**src/rtl/mux_rr_arbiter.sv**
```systemverilog
`default_nettype none
// ============================================================================
// Module      : mux_rr_arbiter
// Description : Drains up to NUM_CH FWFT input FIFOs into one downstream FIFO
//               with round-robin / fixed-priority arbitration while the link is
//               active; registered output stage and 16-bit transfer counter.
// Revision    : 1.0 - initial release
// ============================================================================
module mux_rr_arbiter #(
    parameter int                   WIDTH        = 10,
    parameter int                   NUM_CH       = 4,
    parameter int                   STATE_W      = 4,
    parameter logic [STATE_W-1:0]   ACTIVE_STATE = 4'b1000
) (
    input  logic                    clk,
    input  logic                    reset,
    input  logic [STATE_W-1:0]      state,
    input  logic                    mode,
    input  logic [NUM_CH*WIDTH-1:0] in_data,
    input  logic [NUM_CH-1:0]       in_empty,
    input  logic                    out_almost_full,
    output logic [NUM_CH-1:0]       in_pop,
    output logic [WIDTH-1:0]        out_data,
    output logic                    out_push,
    output logic [NUM_CH-1:0]       out_grant,
    output logic [15:0]             out_count
);

    localparam int               PTR_W  = $clog2(NUM_CH);
    localparam logic [PTR_W-1:0] c_last = PTR_W'(NUM_CH - 1);

    logic                   w_en;
    logic [NUM_CH-1:0]      w_req;
    logic                   w_found;
    logic [PTR_W-1:0]       w_idx;
    logic [PTR_W-1:0]       w_winner;
    logic                   w_pop_any;
    logic [WIDTH-1:0]       w_ch_data [NUM_CH];

    logic [PTR_W-1:0]       r_ptr;
    logic [WIDTH-1:0]       r_out_data;
    logic                   r_out_push;
    logic [NUM_CH-1:0]      r_out_grant;
    logic [15:0]            r_out_count;

    // Reset also gates the enable so no FIFO word is lost during the reset edge.
    assign w_en      = (state == ACTIVE_STATE) && !out_almost_full && !reset;
    assign w_req     = ~in_empty;
    assign w_pop_any = w_en && w_found;

    generate
        for (genvar k = 0; k < NUM_CH; k++) begin : g_chan
            assign w_ch_data[k] = in_data[k*WIDTH +: WIDTH];
            assign in_pop[k]    = w_pop_any && (w_winner == PTR_W'(k));
        end
    endgenerate

    // Search order starts at ptr in round-robin mode, at channel 0 otherwise.
    always_comb begin
        w_found  = 1'b0;
        w_winner = '0;
        w_idx    = '0;
        for (int i = 0; i < NUM_CH; i++) begin
            if (mode) begin
                w_idx = PTR_W'(i);
            end else begin
                w_idx = PTR_W'((int'(r_ptr) + i) % NUM_CH);
            end
            if (!w_found && w_req[w_idx]) begin
                w_found  = 1'b1;
                w_winner = w_idx;
            end
        end
    end

    always_ff @(posedge clk) begin
        if (reset) begin
            r_ptr       <= '0;
            r_out_data  <= '0;
            r_out_push  <= 1'b0;
            r_out_grant <= '0;
            r_out_count <= '0;
        end else begin
            r_out_push <= w_pop_any;
            if (w_pop_any) begin
                r_out_data  <= w_ch_data[w_winner];
                r_out_grant <= in_pop;
                r_out_count <= r_out_count + 16'd1;
                // Fixed-priority pops leave ptr alone so round-robin resumes where it left off.
                if (!mode) begin
                    r_ptr <= (w_winner == c_last) ? '0 : w_winner + PTR_W'(1);
                end
            end
        end
    end

    assign out_data  = r_out_data;
    assign out_push  = r_out_push;
    assign out_grant = r_out_grant;
    assign out_count = r_out_count;

endmodule
`default_nettype wire

```
**config.mk**
```make
export PLATFORM = ihp-sg13g2
export DESIGN_NAME = mux_rr_arbiter
export DESIGN_NICKNAME = d
export VERILOG_FILES = /design/src/rtl/mux_rr_arbiter.sv
export SDC_FILE = /design/constraint.sdc
export NUM_CORES = 1
export LEC_CHECK = 0
export BUFFER_PORTS_ARGS = -buffer_cell sg13g2_buf_2
export CORE_MARGIN = 20
export CORE_UTILIZATION = 40
export DETAILED_ROUTE_END_ITERATION = 12
export PLACE_DENSITY = 0.68
export SLEW_MARGIN = 25
export SYNTH_ARGS = -nofsm -noshare
export SYNTH_HDL_FRONTEND = slang
export SYNTH_SLANG_ARGS = --single-unit
```
**constraint.sdc**
```tcl
create_clock -name clk -period 1.7 [get_ports clk]
set_input_delay 0.34 -clock clk [delete_from_list [all_inputs] [get_ports clk]]
set_output_delay 0.34 -clock clk [all_outputs]
set_load 0.02 [all_outputs]
```
==> results by group, run 1 <==
Detailed routing
  – Via density: 5.26
  – Drt pass-1 iters: 4
  – Detail Route Antenna Nets: 0
  – Routed WL: 9360 microns
  – Iteration-0 DRC Markers: 89
  – Vias: 2105
  – Avg WL per Cell: 23.4 microns
  – Drc violations: 0

Die
  – Io pins: 87
  – Initial core utilization: 42.3%
  – TAP cells: 0
  – DIE AREA: 18400 sq um
  – Die height: 136 microns
  – Core area: 8670 sq um
  – Chip width: 136 microns
  – Site Rows: 24

Critical path
  – CP endpoint kind: output pin
  – Critical path required time: 1360 ps
  – R2R depth: 10
  – Crit-path max FO: 8
  – Worst R2R End: out_data[3]$_SDFFE_PP0P_
  – Reg-to-Reg Start: r_ptr[1]$_SDFFE_PP0P_
  – WP data arrival: 1350 ps
  – Critical path class: flop to output pin
  – Crit path cell chain: buf_2 > nor3_2 > a221oi_1 > buf_2 > a22oi_1 > o21ai_1 > buf_2 > or2_1 > nor2_1 > buf_2
  – Slowest cell delay on critical path: 220 ps
  – Crit-path most repeated cell: buf_2
  – Slowest cell on crit path: dfrbpq_2
  – Reg2reg setup slack: 180 ps
  – CP startpoint kind: flop

GRT
  – Initial antenna violation count: 0
  – Largest net degree at the start of global routing: 9
  – Vias in the first global route: 2182
  – First-pass GRT wire length: 14000 microns
  – Grt ovf: 0
  – Gr usage total: 6.93%

Placement
  – HPWL Detailed: 7610 microns
  – Area after DPL: 4750 sq um
  – Port bufs: 86
  – Placed insts: 372
  – Routability cong.: 0.504

Clock network
  – H-tree level count: 3
  – Root buf cell: buf_4
  – Clk slew on worst S/H paths: 40 ps
  – Cts hold-fix bufs: 0
  – CTS tree: done
  – Clk sinks: 33
  – Num CTS Buffers: 9
  – CTS max path bufs: 2
  – Later-pin clock latency in the skew report: 220 ps

Power and ir drop
  – Pwr/cell area: 320 nW/um^2
  – Leak pwr: 246 nW
  – Worst vdd ir: 5.21 mV

Finish
  – Post-route cell area: 5080 sq um
  – Nets: 447
  – Non-filler cells, final: 400
  – Layout cell share with drive strength beyond 1: 28.7%
  – Synth-to-Final Area Change: 38.4%
  – Inserted Diodes: 0
  – Fin util: 58.6%

Logic synthesis
  – Seq cells post-synth: 33
  – Yosys cell types: 28
  – Post-synthesis cell count: 238
  – Post-synth top area share: 44.1%
  – Synth warn: 1
  – Avg Cell Area, Syn: 15.4 sq um
  – Top_reg_cell synth: dfrbpq_1
  – Mapped Area: 3670 sq um
  – Cell taking the most area after synthesis: dfrbpq_1
  – Synth area leaders: dfrbpq_1 (44%), nor2_1 (6.7%), o21ai_1 (6.2%)
  – Sequential area share after synthesis: 44.1%

Timing
  – RSZ-0062 raised after global routing: yes
  – Post-route minimum period: 1690 ps
  – Slew headroom: 92.0%
  – Fin. Hold Viols: 0
  – Endpoints failing setup: 0
  – Timing-limited maximum frequency: 592 MHz
  – Max-fanout violation count: 0
  – Crit share post-route: 99.4%
  – Final Max Tran Viols: 0
  – Clk_skew: 6.36 ps
  – Post-route setup TNS: 0 ps
  – Slew @ Worst Pin: 201 ps

Min path
  – Hold depth: 3
  – Hold Path Class: input port to flop
  – Hold Path Sink: out_data[2]$_SDFFE_PP0P_
  – Worst hold path startpoint: in_data[22]

Job
  – Max-cap violations: 0

Run status
  – Status: finished clean
==> where the power goes <==
part / internal (mW) / switching (mW)
combinational: 0.0751 / 0.0875
sequential: 1.05 / 0.00174
clock: 0.206 / 0.199
total: 1.33 / 0.288
==> per-layer routing <==
metal / up-vias / GRT usage (%) / wire, microns
Metal1: 1145 / - / -
Metal2: 928 / 18.0 / 5000
Metal3: 30 / 10.6 / 4170
Metal4: 2 / 0 / 186
Metal5: - / 0 / 2
==> state kept, by name, indices dropped and copies added (netlist names) <==
signal,flops
out_count,16
out_data,10
out_grant,4
r_ptr,2
out_push,1
==> how the worst max path moves through the flow <==
stage | cells past startpoint | endpoint | from | slack (ps)
detailed placement | 9 | out_data[1]$_SDFFE_PP0P_ | in_empty[0] | -20
global placement | 11 | out_data[1]$_SDFFE_PP0P_ | in_empty[3] | 20
CTS | 9 | in_pop[0] | r_ptr[1]$_SDFFE_PP0P_ | 10
floorplan | 8 | in_pop[0] | mode | 60
finish | 10 | in_pop[1] | r_ptr[1]$_SDFFE_PP0P_ | 10
global route | 10 | in_pop[2] | r_ptr[1]$_SDFFE_PP0P_ | -50
==> what timing repair did <==
action / 4_1_cts / 5_1_grt
endpoints found under the setup margin: 4 / 4
pin swaps: 2 / 5
setup buffers: 6 / 6
gates cloned: 0 / 0
gates resized for setup: 5 / 10
==> cell usage after synthesis (6+ instances only) <==
| cell type | number |
|---|---|
| a22oi_1 | 6 |
| o21ai_1 | 25 |
| nor2_1 | 34 |
| nor2b_1 | 7 |
| dfrbpq_1 | 33 |
| inv_1 | 8 |
| buf_2 | 7 |
| xnor2_1 | 6 |
| xor2_1 | 12 |
| nand3b_1 | 10 |
| a21oi_1 | 12 |
| a221oi_1 | 15 |
| nand2_1 | 21 |
==> worst max-delay path, delay by kind of cell, from the launching register on <==
family | cells | cell delay, ps
flops | 1 | 220
simple gates | 3 | 300
compound gates | 3 | 190
buf+inv | 4 | 420
==> stage by stage <==
| stage | setup slack [ps] | power [mW] | hold slack, ps |
|---|---|---|---|
| 3_3_place_gp | 20.8 | 1.22 | 314 |
| 3_5_place_dp | -15.6 | 1.22 | 318 |
| 6_report | 10.3 | 1.62 | 289 |
| 4_1_cts | 10.7 | 1.63 | 281 |
| 5_1_grt | -45.8 | 1.68 | 271 |
| 2_1_floorplan | 63.0 | 1.15 | 359 |
==> area by class of cell <==
| type | count | area, sq um |
|---|---|---|
| fill | 505 | 3590 |
| multi-input combinational | 179 | 1850 |
| sequential | 33 | 1620 |
| timing repair buffer | 131 | 1160 |
| tie | 33 | 240 |
| clock buffer | 9 | 131 |
| inverter | 8 | 45.4 |
| clock inverter | 7 | 38.1 |
==> cell families after synthesis <==
kind of cell    synth area share, %
buf+inv                        6.13
compound gates                 17.2
flops                          44.1
xor+xnor                       7.12
other cells                   0.198
mux                            1.48
simple gates                   23.8
==> cell usage in the layout (no fill, tap or decap), drive strengths merged, types with 2 or more instances in the layout <==
master / synthesis / layout
a221oi: 15 / 15
or2: 2 / 2
buf: 17 / 140
xnor2: 6 / 6
inv: 8 / 15
dfrbpq: 33 / 33
nand3: 5 / 5
o21ai: 25 / 25
nor2: 34 / 34
tiehi: 1 / 33
xor2: 12 / 12
nand3b: 10 / 10
nor3: 2 / 2
nor2b: 7 / 7
nand4: 4 / 4
nand2: 22 / 22
and4: 3 / 3
a21oi: 12 / 12
a22oi: 6 / 6
and2: 4 / 4
nand2b: 5 / 5
mux2: 3 / 3
(Power assumes the default switching activity.)
==> run 2: changes to the inputs <==
--- a/config.mk
+++ b/config.mk
@@ -5,10 +5,11 @@
 export SDC_FILE = /design/constraint.sdc
 export NUM_CORES = 1
 export LEC_CHECK = 0
-export BUFFER_PORTS_ARGS = -buffer_cell sg13g2_buf_2
+export BUFFER_PORTS_ARGS = -buffer_cell sg13g2_buf_4
 export CORE_MARGIN = 20
 export CORE_UTILIZATION = 40
 export DETAILED_ROUTE_END_ITERATION = 12
+export GPL_TIMING_DRIVEN = 0
 export PLACE_DENSITY = 0.68
 export SLEW_MARGIN = 25
 export SYNTH_ARGS = -nofsm -noshare
==> constraint.sdc (replaced) <==
create_clock -name clk -period 1.9 [get_ports clk]
set_input_delay 0.38 -clock clk [delete_from_list [all_inputs] [get_ports clk]]
set_output_delay 0.38 -clock clk [all_outputs]
set_load 0.02 [all_outputs]
==> run 2 against run 1 <==
Against the previous run: highest routed layer is now Metal4; critical path type is now input port to output pin; sequential share of layout area fell by 3.1 points; first-iteration DRC count grew 30%; sequential cell count unchanged; hold slack improved by 36 ps; clock skew down 1.6 ps; power fell by 8.4%.
==> results by group, run 2 (synthesis gave the netlist of run 1 again) <==
Run status
  – Status: finished clean (unchanged)

Clock network
  – Num CTS Buffers: 9 (unchanged)
  – Clk sinks: 33 (unchanged)
  – CTS tree: done (unchanged)
  – CTS max path bufs: 2 (unchanged)
  – Root buf cell: buf_4 (unchanged)
  – Clk slew on worst S/H paths: 40 ps (about the same)
  – H-tree level count: 3 (unchanged)
  – Cts hold-fix bufs: 0 (unchanged)
  – Later-pin clock latency in the skew report: 220 ps (about the same)

Die
  – Core area: 8670 sq um (unchanged)
  – Chip width: 136 microns (unchanged)
  – Io pins: 87 (unchanged)
  – Die height: 136 microns (unchanged)
  – DIE AREA: 18400 sq um (unchanged)
  – Site Rows: 24 (unchanged)
  – TAP cells: 0 (unchanged)
  – Initial core utilization: 42.3% (unchanged)

Detailed routing
  – Iteration-0 DRC Markers: 116 (was 89)
  – Via density: 5.47 (was 5.26)
  – WL Metal3: 4340 microns (was 4170 microns)
  – Vias: 2176 (was 2105)
  – Drc violations: 0 (unchanged)
  – Routed WL: 9950 microns (was 9360 microns)
  – Drt pass-1 iters: 4 (unchanged)
  – Avg WL per Cell: 25.0 microns (was 23.4 microns)
  – Metal4 Routed Length: 285 microns (was 186 microns)
  – DRT Metal2 WL: 5320 microns (was 5000 microns)
  – Detail Route Antenna Nets: 0 (unchanged)

Placement
  – HPWL Detailed: 7880 microns (was 7610 microns)
  – Placed insts: 368 (was 372)
  – Area after DPL: 5210 sq um (was 4750 sq um)
  – Routability cong.: 0.497 (was 0.504)
  – Port bufs: 83 (was 86)

Finish
  – Non-filler cells, final: 398 (was 400)
  – Commonest non-fill, non-tap cell in the layout: buf_4 (was buf_2)
  – Inserted Diodes: 0 (unchanged)
  – Fin util: 64.9% (was 58.6%)
  – Filler Cell Count: 480 (was 505)
  – Most frequent cells in the layout: buf_4 (95), tiehi (33), nor2_1 (31), dfrbpq_1 (31), buf_1 (30) (was buf_2 (92), buf_1 (36), tiehi (33))
  – Layout cell share with drive strength beyond 1: 30.4% (was 28.7%)
  – Synth-to-Final Area Change: 53.2% (was 38.4%)
  – Max reg flops: 16 (unchanged)
  – Nets: 445 (was 447)
  – Post-route cell area: 5620 sq um (was 5080 sq um)

Power and ir drop
  – Pwr/cell area: 265 nW/um^2 (was 320 nW/um^2)
  – NetSw: 0.261 mW (was 0.288 mW)
  – Combinational Power Share: 12.3% (was 10.0%)
  – Internal power: 1.23 mW (was 1.33 mW)
  – Power share of the clock group: 24.2% (was 25.0%)
  – Sw Share: 17.5% (was 17.8%)
  – Sequential share of power: 63.5% (was 65.0%)
  – Worst vdd ir: 8.83 mV (was 5.21 mV)
  – Leak pwr: 227 nW (was 246 nW)

Timing
  – Endpoints failing setup: 0 (unchanged)
  – Post-route minimum period: 1830 ps
  – Slew @ Worst Pin: 390 ps (was 201 ps)
  – Slew headroom: 84.5% (was 92.0%)
  – Crit share post-route: 96.5%
  – Fin. Hold Viols: 0 (unchanged)
  – Clk_skew: 4.78 ps (was 6.36 ps)
  – Timing-limited maximum frequency: 546 MHz
  – Max-fanout violation count: 0 (unchanged)
  – Final Max Tran Viols: 0 (unchanged)

Critical path
  – WP data arrival: 1450 ps (was 1350 ps)
  – Critical path required time: 1520 ps (was 1360 ps)
  – WP buf/inv: 6 (was 4)
  – Slowest cell delay on critical path: 160 ps (was 220 ps)
  – Critical path class: input port to output pin (was flop to output pin)
  – Delay-heaviest family, CP: buffers and inverters (unchanged)
  – CP endpoint kind: output pin (unchanged)
  – Crit path cell chain: buf_4 > inv_1 > a221oi_1 > buf_2 > buf_1 > o21ai_1 > o21ai_1 > buf_1 > or2_2 > nor2_2 > buf_8 (was buf_2 > nor3_2 > a221oi_1 > buf_2 > a22oi_1 > o21ai_1 > buf_2 > or2_1 > nor2_1 > buf_2)
  – CP startpoint kind: input port (was flop)
  – Slowest cell on crit path: o21ai_1 (was dfrbpq_2)
  – Crit-path max FO: 6 (was 8)

Min path
  – Hold Path Class: input port to flop (unchanged)

GRT
  – Gr usage total: 7.53% (was 6.93%)
  – First-pass GRT wire length: 15100 microns (was 14000 microns)
  – Grt ovf: 0 (unchanged)
  – Largest net degree at the start of global routing: 9 (unchanged)
  – Initial antenna violation count: 0 (unchanged)
  – Vias in the first global route: 2264 (was 2182)

Job
  – Max-cap violations: 0 (unchanged)
run 2: cell count changes in the layout (fill, tap and decap cells not counted):
cell     delta
buf_1       -6
buf_2      -87
buf_4      +85
buf_8       +6
nand2_1     -1
nand2_2     +1
nor2b_1     -1
nor2b_2     +1
nor3_1      +1
nor3_2      -1
or2_1       -1
or2_2       +1
run 2: worst paths after layout:
check,endpoint,depth (start not counted),from,slack (ps)
worst max-delay path,in_pop[1],11,in_empty[0],70
worst min-delay path,r_ptr[0]$_SDFFE_PP0P_,2,reset,330
worst max register to register,out_data[6]$_SDFFE_PP0P_,12,r_ptr[0]$_SDFFE_PP0P_,100
worst min register to register,out_grant[0]$_SDFFE_PP0P_,2,out_grant[0]$_SDFFE_PP0P_,330
run 2: power groups by stage:
| stage | clock (mW) | sequential (mW) | combinational, mW |
|---|---|---|---|
| after CTS | 0.372 | 0.943 | 0.173 |
| after detailed placement | 0 | 0.955 | 0.163 |
| after global routing | 0.401 | 0.943 | 0.197 |
| after global placement | 0 | 0.955 | 0.153 |
| final | 0.360 | 0.944 | 0.183 |
| after floorplan | 0 | 0.957 | 0.0738 |
run 2: metrics by stage:
| step | total power [mW] | setup WS [ps] | hold WS (ps) | TNS (ps) |
|---|---|---|---|---|
| 6_report | 1.49 | 67.1 | 325 | 0 |
| 5_1_grt | 1.54 | -12.9 | 314 | -37.5 |
| 3_3_place_gp | 1.11 | -88.7 | 319 | -281 |
| 4_1_cts | 1.49 | 1.12 | 320 | 0 |
| 3_5_place_dp | 1.12 | -347 | 327 | -3510 |
| 2_1_floorplan | 1.03 | 183 | 359 | 0 |
run 2: timing repair:
| item | in CTS | in global routing |
|---|---|---|
| setup buffers | 13 | 8 |
| resized for setup | 19 | 14 |
| endpoints found under the setup margin | 8 | 12 |
| pin swaps | 6 | 8 |
run 2: per-layer routing:
metal   up-vias  part of all wire, %  GRT usage, %
Metal1     1145                    -             -
Metal2      977                   53          19.3
Metal4        0                  2.9         0.156
Metal3       54                   44          11.6
Metal5        -                    0             0
run 2: area by class of cell:
cell class	count	area, sq um	area share [%]
tie	33	240	4.26
clock inverter	7	38.1	0.678
multi-input combinational	179	1850	32.9
sequential	33	1620	28.8
timing repair buffer	118	1560	27.8
buffer	11	136	2.42
inverter	8	45.4	0.807
clock buffer	9	131	2.32
==> run 3: changes to the inputs <==
--- a/config.mk
+++ b/config.mk
@@ -6,11 +6,13 @@
 export NUM_CORES = 1
 export LEC_CHECK = 0
 export BUFFER_PORTS_ARGS = -buffer_cell sg13g2_buf_4
+export CELL_PAD_IN_SITES_DETAIL_PLACEMENT = 1
+export CELL_PAD_IN_SITES_GLOBAL_PLACEMENT = 1
 export CORE_MARGIN = 20
-export CORE_UTILIZATION = 40
+export CORE_UTILIZATION = 38
 export DETAILED_ROUTE_END_ITERATION = 12
 export GPL_TIMING_DRIVEN = 0
-export PLACE_DENSITY = 0.68
+export PLACE_DENSITY = 0.82
 export SLEW_MARGIN = 25
 export SYNTH_ARGS = -nofsm -noshare
 export SYNTH_HDL_FRONTEND = slang
==> run 3 against run 2 <==
Against the previous run: sequential power about the same; the run now ends with negative setup slack unresolved; via count rose by 2.0%; critical path type is now flop to output pin; setup slack got worse by 83 ps; critical path depth is the same; power up 1.1%; die area is 3.7% higher; combinational power up 7%; global-route usage up 0.44 points; largest cell class unchanged; sequential cell count stayed put.
==> results by group, run 3 (synthesis gave the netlist of run 1 again) <==
Critical path
  – Crit-path max FO: 8 (was 6)
  – WP data arrival: 1540 ps (was 1450 ps)
  – Critical path class: flop to output pin (was input port to output pin)
  – Reg-to-Reg Start: r_ptr[0]$_SDFFE_PP0P_ (unchanged)
  – Slowest cell delay on critical path: 220 ps (was 160 ps)
  – R2R depth: 12 (unchanged)
  – Slowest cell on crit path: a221oi_1 (was o21ai_1)
  – Crit-path most repeated cell: buf_8
  – Crit path cell chain: buf_8 > nor2b_1 > a221oi_1 > buf_1 > nand3_1 > and2_1 > buf_8 > buf_8 > buf_16 > nor2_2 > buf_8 (was buf_4 > inv_1 > a221oi_1 > buf_2 > buf_1 > o21ai_1 > o21ai_1 > buf_1 > or2_2 > nor2_2 > buf_8)
  – Reg2reg setup slack: 110 ps (was 100 ps)
  – Worst R2R End: out_data[0]$_SDFFE_PP0P_ (was out_data[6]$_SDFFE_PP0P_)
  – Critical path required time: 1520 ps (about the same)
  – CP startpoint kind: flop (was input port)
  – WP buf/inv: 6 (unchanged)
  – CP endpoint kind: output pin (unchanged)
  – Delay-heaviest family, CP: buffers and inverters (unchanged)

Detailed routing
  – Drc violations: 0 (unchanged)
  – Avg WL per Cell: 27.8 microns (was 25.0 microns)
  – Detail Route Antenna Nets: 0 (unchanged)
  – Drt pass-1 iters: 5 (was 4)
  – Routed WL: 11100 microns (was 9950 microns)
  – Vias: 2219 (was 2176)
  – Iteration-0 DRC Markers: 144 (was 116)
  – Via density: 5.58 (was 5.47)

Power and ir drop
  – Worst vdd ir: 2.40 mV (was 8.83 mV)
  – Leak pwr: 222 nW (was 227 nW)
  – Pwr/cell area: 264 nW/um^2 (was 265 nW/um^2)

Die
  – TAP cells: 0 (unchanged)
  – DIE AREA: 19100 sq um (was 18400 sq um)
  – Die height: 138 microns (was 136 microns)
  – Chip width: 138 microns (was 136 microns)
  – Core area: 9250 sq um (was 8670 sq um)
  – Site Rows: 25 (was 24)
  – Io pins: 87 (unchanged)
  – Initial core utilization: 39.6% (was 42.3%)

Finish
  – Max reg flops: 16 (unchanged)
  – Commonest non-fill, non-tap cell in the layout: buf_4 (unchanged)
  – Layout cell share with drive strength beyond 1: 30.4% (unchanged)
  – Inserted Diodes: 0 (unchanged)
  – Non-filler cells, final: 398 (unchanged)
  – Synth-to-Final Area Change: 55.2% (was 53.2%)
  – Nets: 445 (unchanged)
  – Most frequent cells in the layout: buf_4 (92), tiehi (33), nor2_1 (31), dfrbpq_1 (31), buf_1 (27) (was buf_4 (95), tiehi (33), nor2_1 (31), dfrbpq_1 (31), buf_1 (30))

Clock network
  – Clk slew on worst S/H paths: 40 ps (about the same)
  – Num CTS Buffers: 9 (unchanged)
  – CTS tree: done (unchanged)
  – H-tree level count: 3 (unchanged)
  – CTS max path bufs: 2 (unchanged)
  – Later-pin clock latency in the skew report: 220 ps (about the same)
  – Clk sinks: 33 (unchanged)
  – Root buf cell: buf_4 (unchanged)

Min path
  – Hold Path Sink: r_ptr[0]$_SDFFE_PP0P_ (unchanged)
  – Hold depth: 2 (unchanged)
  – Worst hold path startpoint: reset (unchanged)
  – Hold Path Class: input port to flop (unchanged)

Timing
  – Endpoints failing setup: 4 (was 0)
  – Clk_skew: 2.95 ps (was 4.78 ps)
  – Post-route setup TNS: -37.4 ps (was 0 ps)
  – Max-fanout violation count: 0 (unchanged)
  – Fin. Hold Viols: 0 (unchanged)
  – Slew headroom: 84.6% (was 84.5%)
  – Setup ws final: -16.0 ps (was 67.1 ps)
  – Final Max Tran Viols: 0 (unchanged)
  – Timing-limited maximum frequency: 522 MHz (was 546 MHz)
  – Slew @ Worst Pin: 387 ps (was 390 ps)
  – Post-route minimum period: 1920 ps (was 1830 ps)
  – Crit share post-route: 101% (was 96.5%)
  – RSZ-0062 raised after global routing: yes

Run status
  – Status: finished, violations left (was finished clean)
  – Failing checks: negative setup slack

Job
  – Max-cap violations: 0 (unchanged)

Placement
  – Routability cong.: 0.571 (was 0.497)
  – HPWL Detailed: 8780 microns (was 7880 microns)
  – Port bufs: 83 (unchanged)
  – Placed insts: 368 (unchanged)

GRT
  – Largest net degree at the start of global routing: 9 (unchanged)
  – Initial antenna violation count: 0 (unchanged)
  – Gr usage total: 7.98% (was 7.53%)
  – Metal3 Track Usage GR: 12.2% (was 11.6%)
  – GR Metal2 Demand/Resource: 20.8% (was 19.3%)
  – First-pass GRT wire length: 16800 microns (was 15100 microns)
  – Grt ovf: 0 (unchanged)
  – Vias in the first global route: 2292 (was 2264)
  – Most Crowded Layer GR: Metal2 (unchanged)
  – Metal4 Use GR: 0% (was 0.156%)
==> run 3: cell type report <==
cell class / instances / area, sq um
fill: 644 / 3560
clock inverter: 7 / 38.1
clock buffer: 9 / 131
sequential: 33 / 1620
inverter: 8 / 43.5
tie: 33 / 240
multi-input combinational: 179 / 1840
timing repair buffer: 115 / 1610
buffer: 14 / 178
==> run 3: worst register-to-register path, stage by stage (launching register included) <==
cell and delay (ps):
dfrbpq_2 190, buf_8 80, nor2b_1 70, a221oi_1 220, buf_1 150, o21ai_1 70
o21ai_1 190, or2_2 160, buf_1 90, buf_1 70, buf_1 120, a21oi_1 60
a221oi_1 160
==> run 3: where the power goes <==
part           switching (mW)  total (mW)  internal (mW)
sequential            0.00151       0.944          0.942
clock                   0.178       0.363          0.184
combinational          0.0873       0.196          0.109
==> run 3: through the flow <==
| stage | util [%] | setup WS (ps) | total power, mW | hold WS, ps | area, sq um |
|---|---|---|---|---|---|
| 5_1_grt | 61.5 | -120 | 1.56 | 306 | 5700 |
| 3_3_place_gp | 55.2 | -120 | 1.11 | 318 | 5110 |
| 3_5_place_dp | 56.4 | -364 | 1.12 | 325 | 5210 |
| 2_1_floorplan | - | 183 | 1.03 | 359 | 3900 |
| 6_report | 61.5 | -16.0 | 1.50 | 324 | 5700 |
| 4_1_cts | 60.8 | 4.56 | 1.50 | 314 | 5630 |
==> run 3: how the worst max path moves through the flow <==
stage	from	endpoint	cells after the start	slack (ps)
final	r_ptr[0]$_SDFFE_PP0P_	in_pop[0]	11	-20
after global routing	r_ptr[0]$_SDFFE_PP0P_	in_pop[3]	10	-120
after detailed placement	mode	in_pop[0]	11	-360
after CTS	in_empty[3]	in_pop[2]	12	5
after floorplan	mode	in_pop[0]	8	180
after global placement	mode	in_pop[3]	8	-120
==> run 3: layer usage <==
metal / part of all wire [%] / up-vias / routed length, microns
Metal1: - / 1142 / -
Metal2: 54 / 1040 / 5940
Metal3: 44 / 37 / 4910
Metal4: 1.8 / 0 / 204
Metal5: 0 / - / 0
==> run 3: timing repair <==
action,CTS,global route
hold buffers,0,0
setup buffers,12,5
endpoints found under the setup margin,9,4
pin swaps,10,3
gates resized for setup,34,3
hold endpoints to repair,0,0
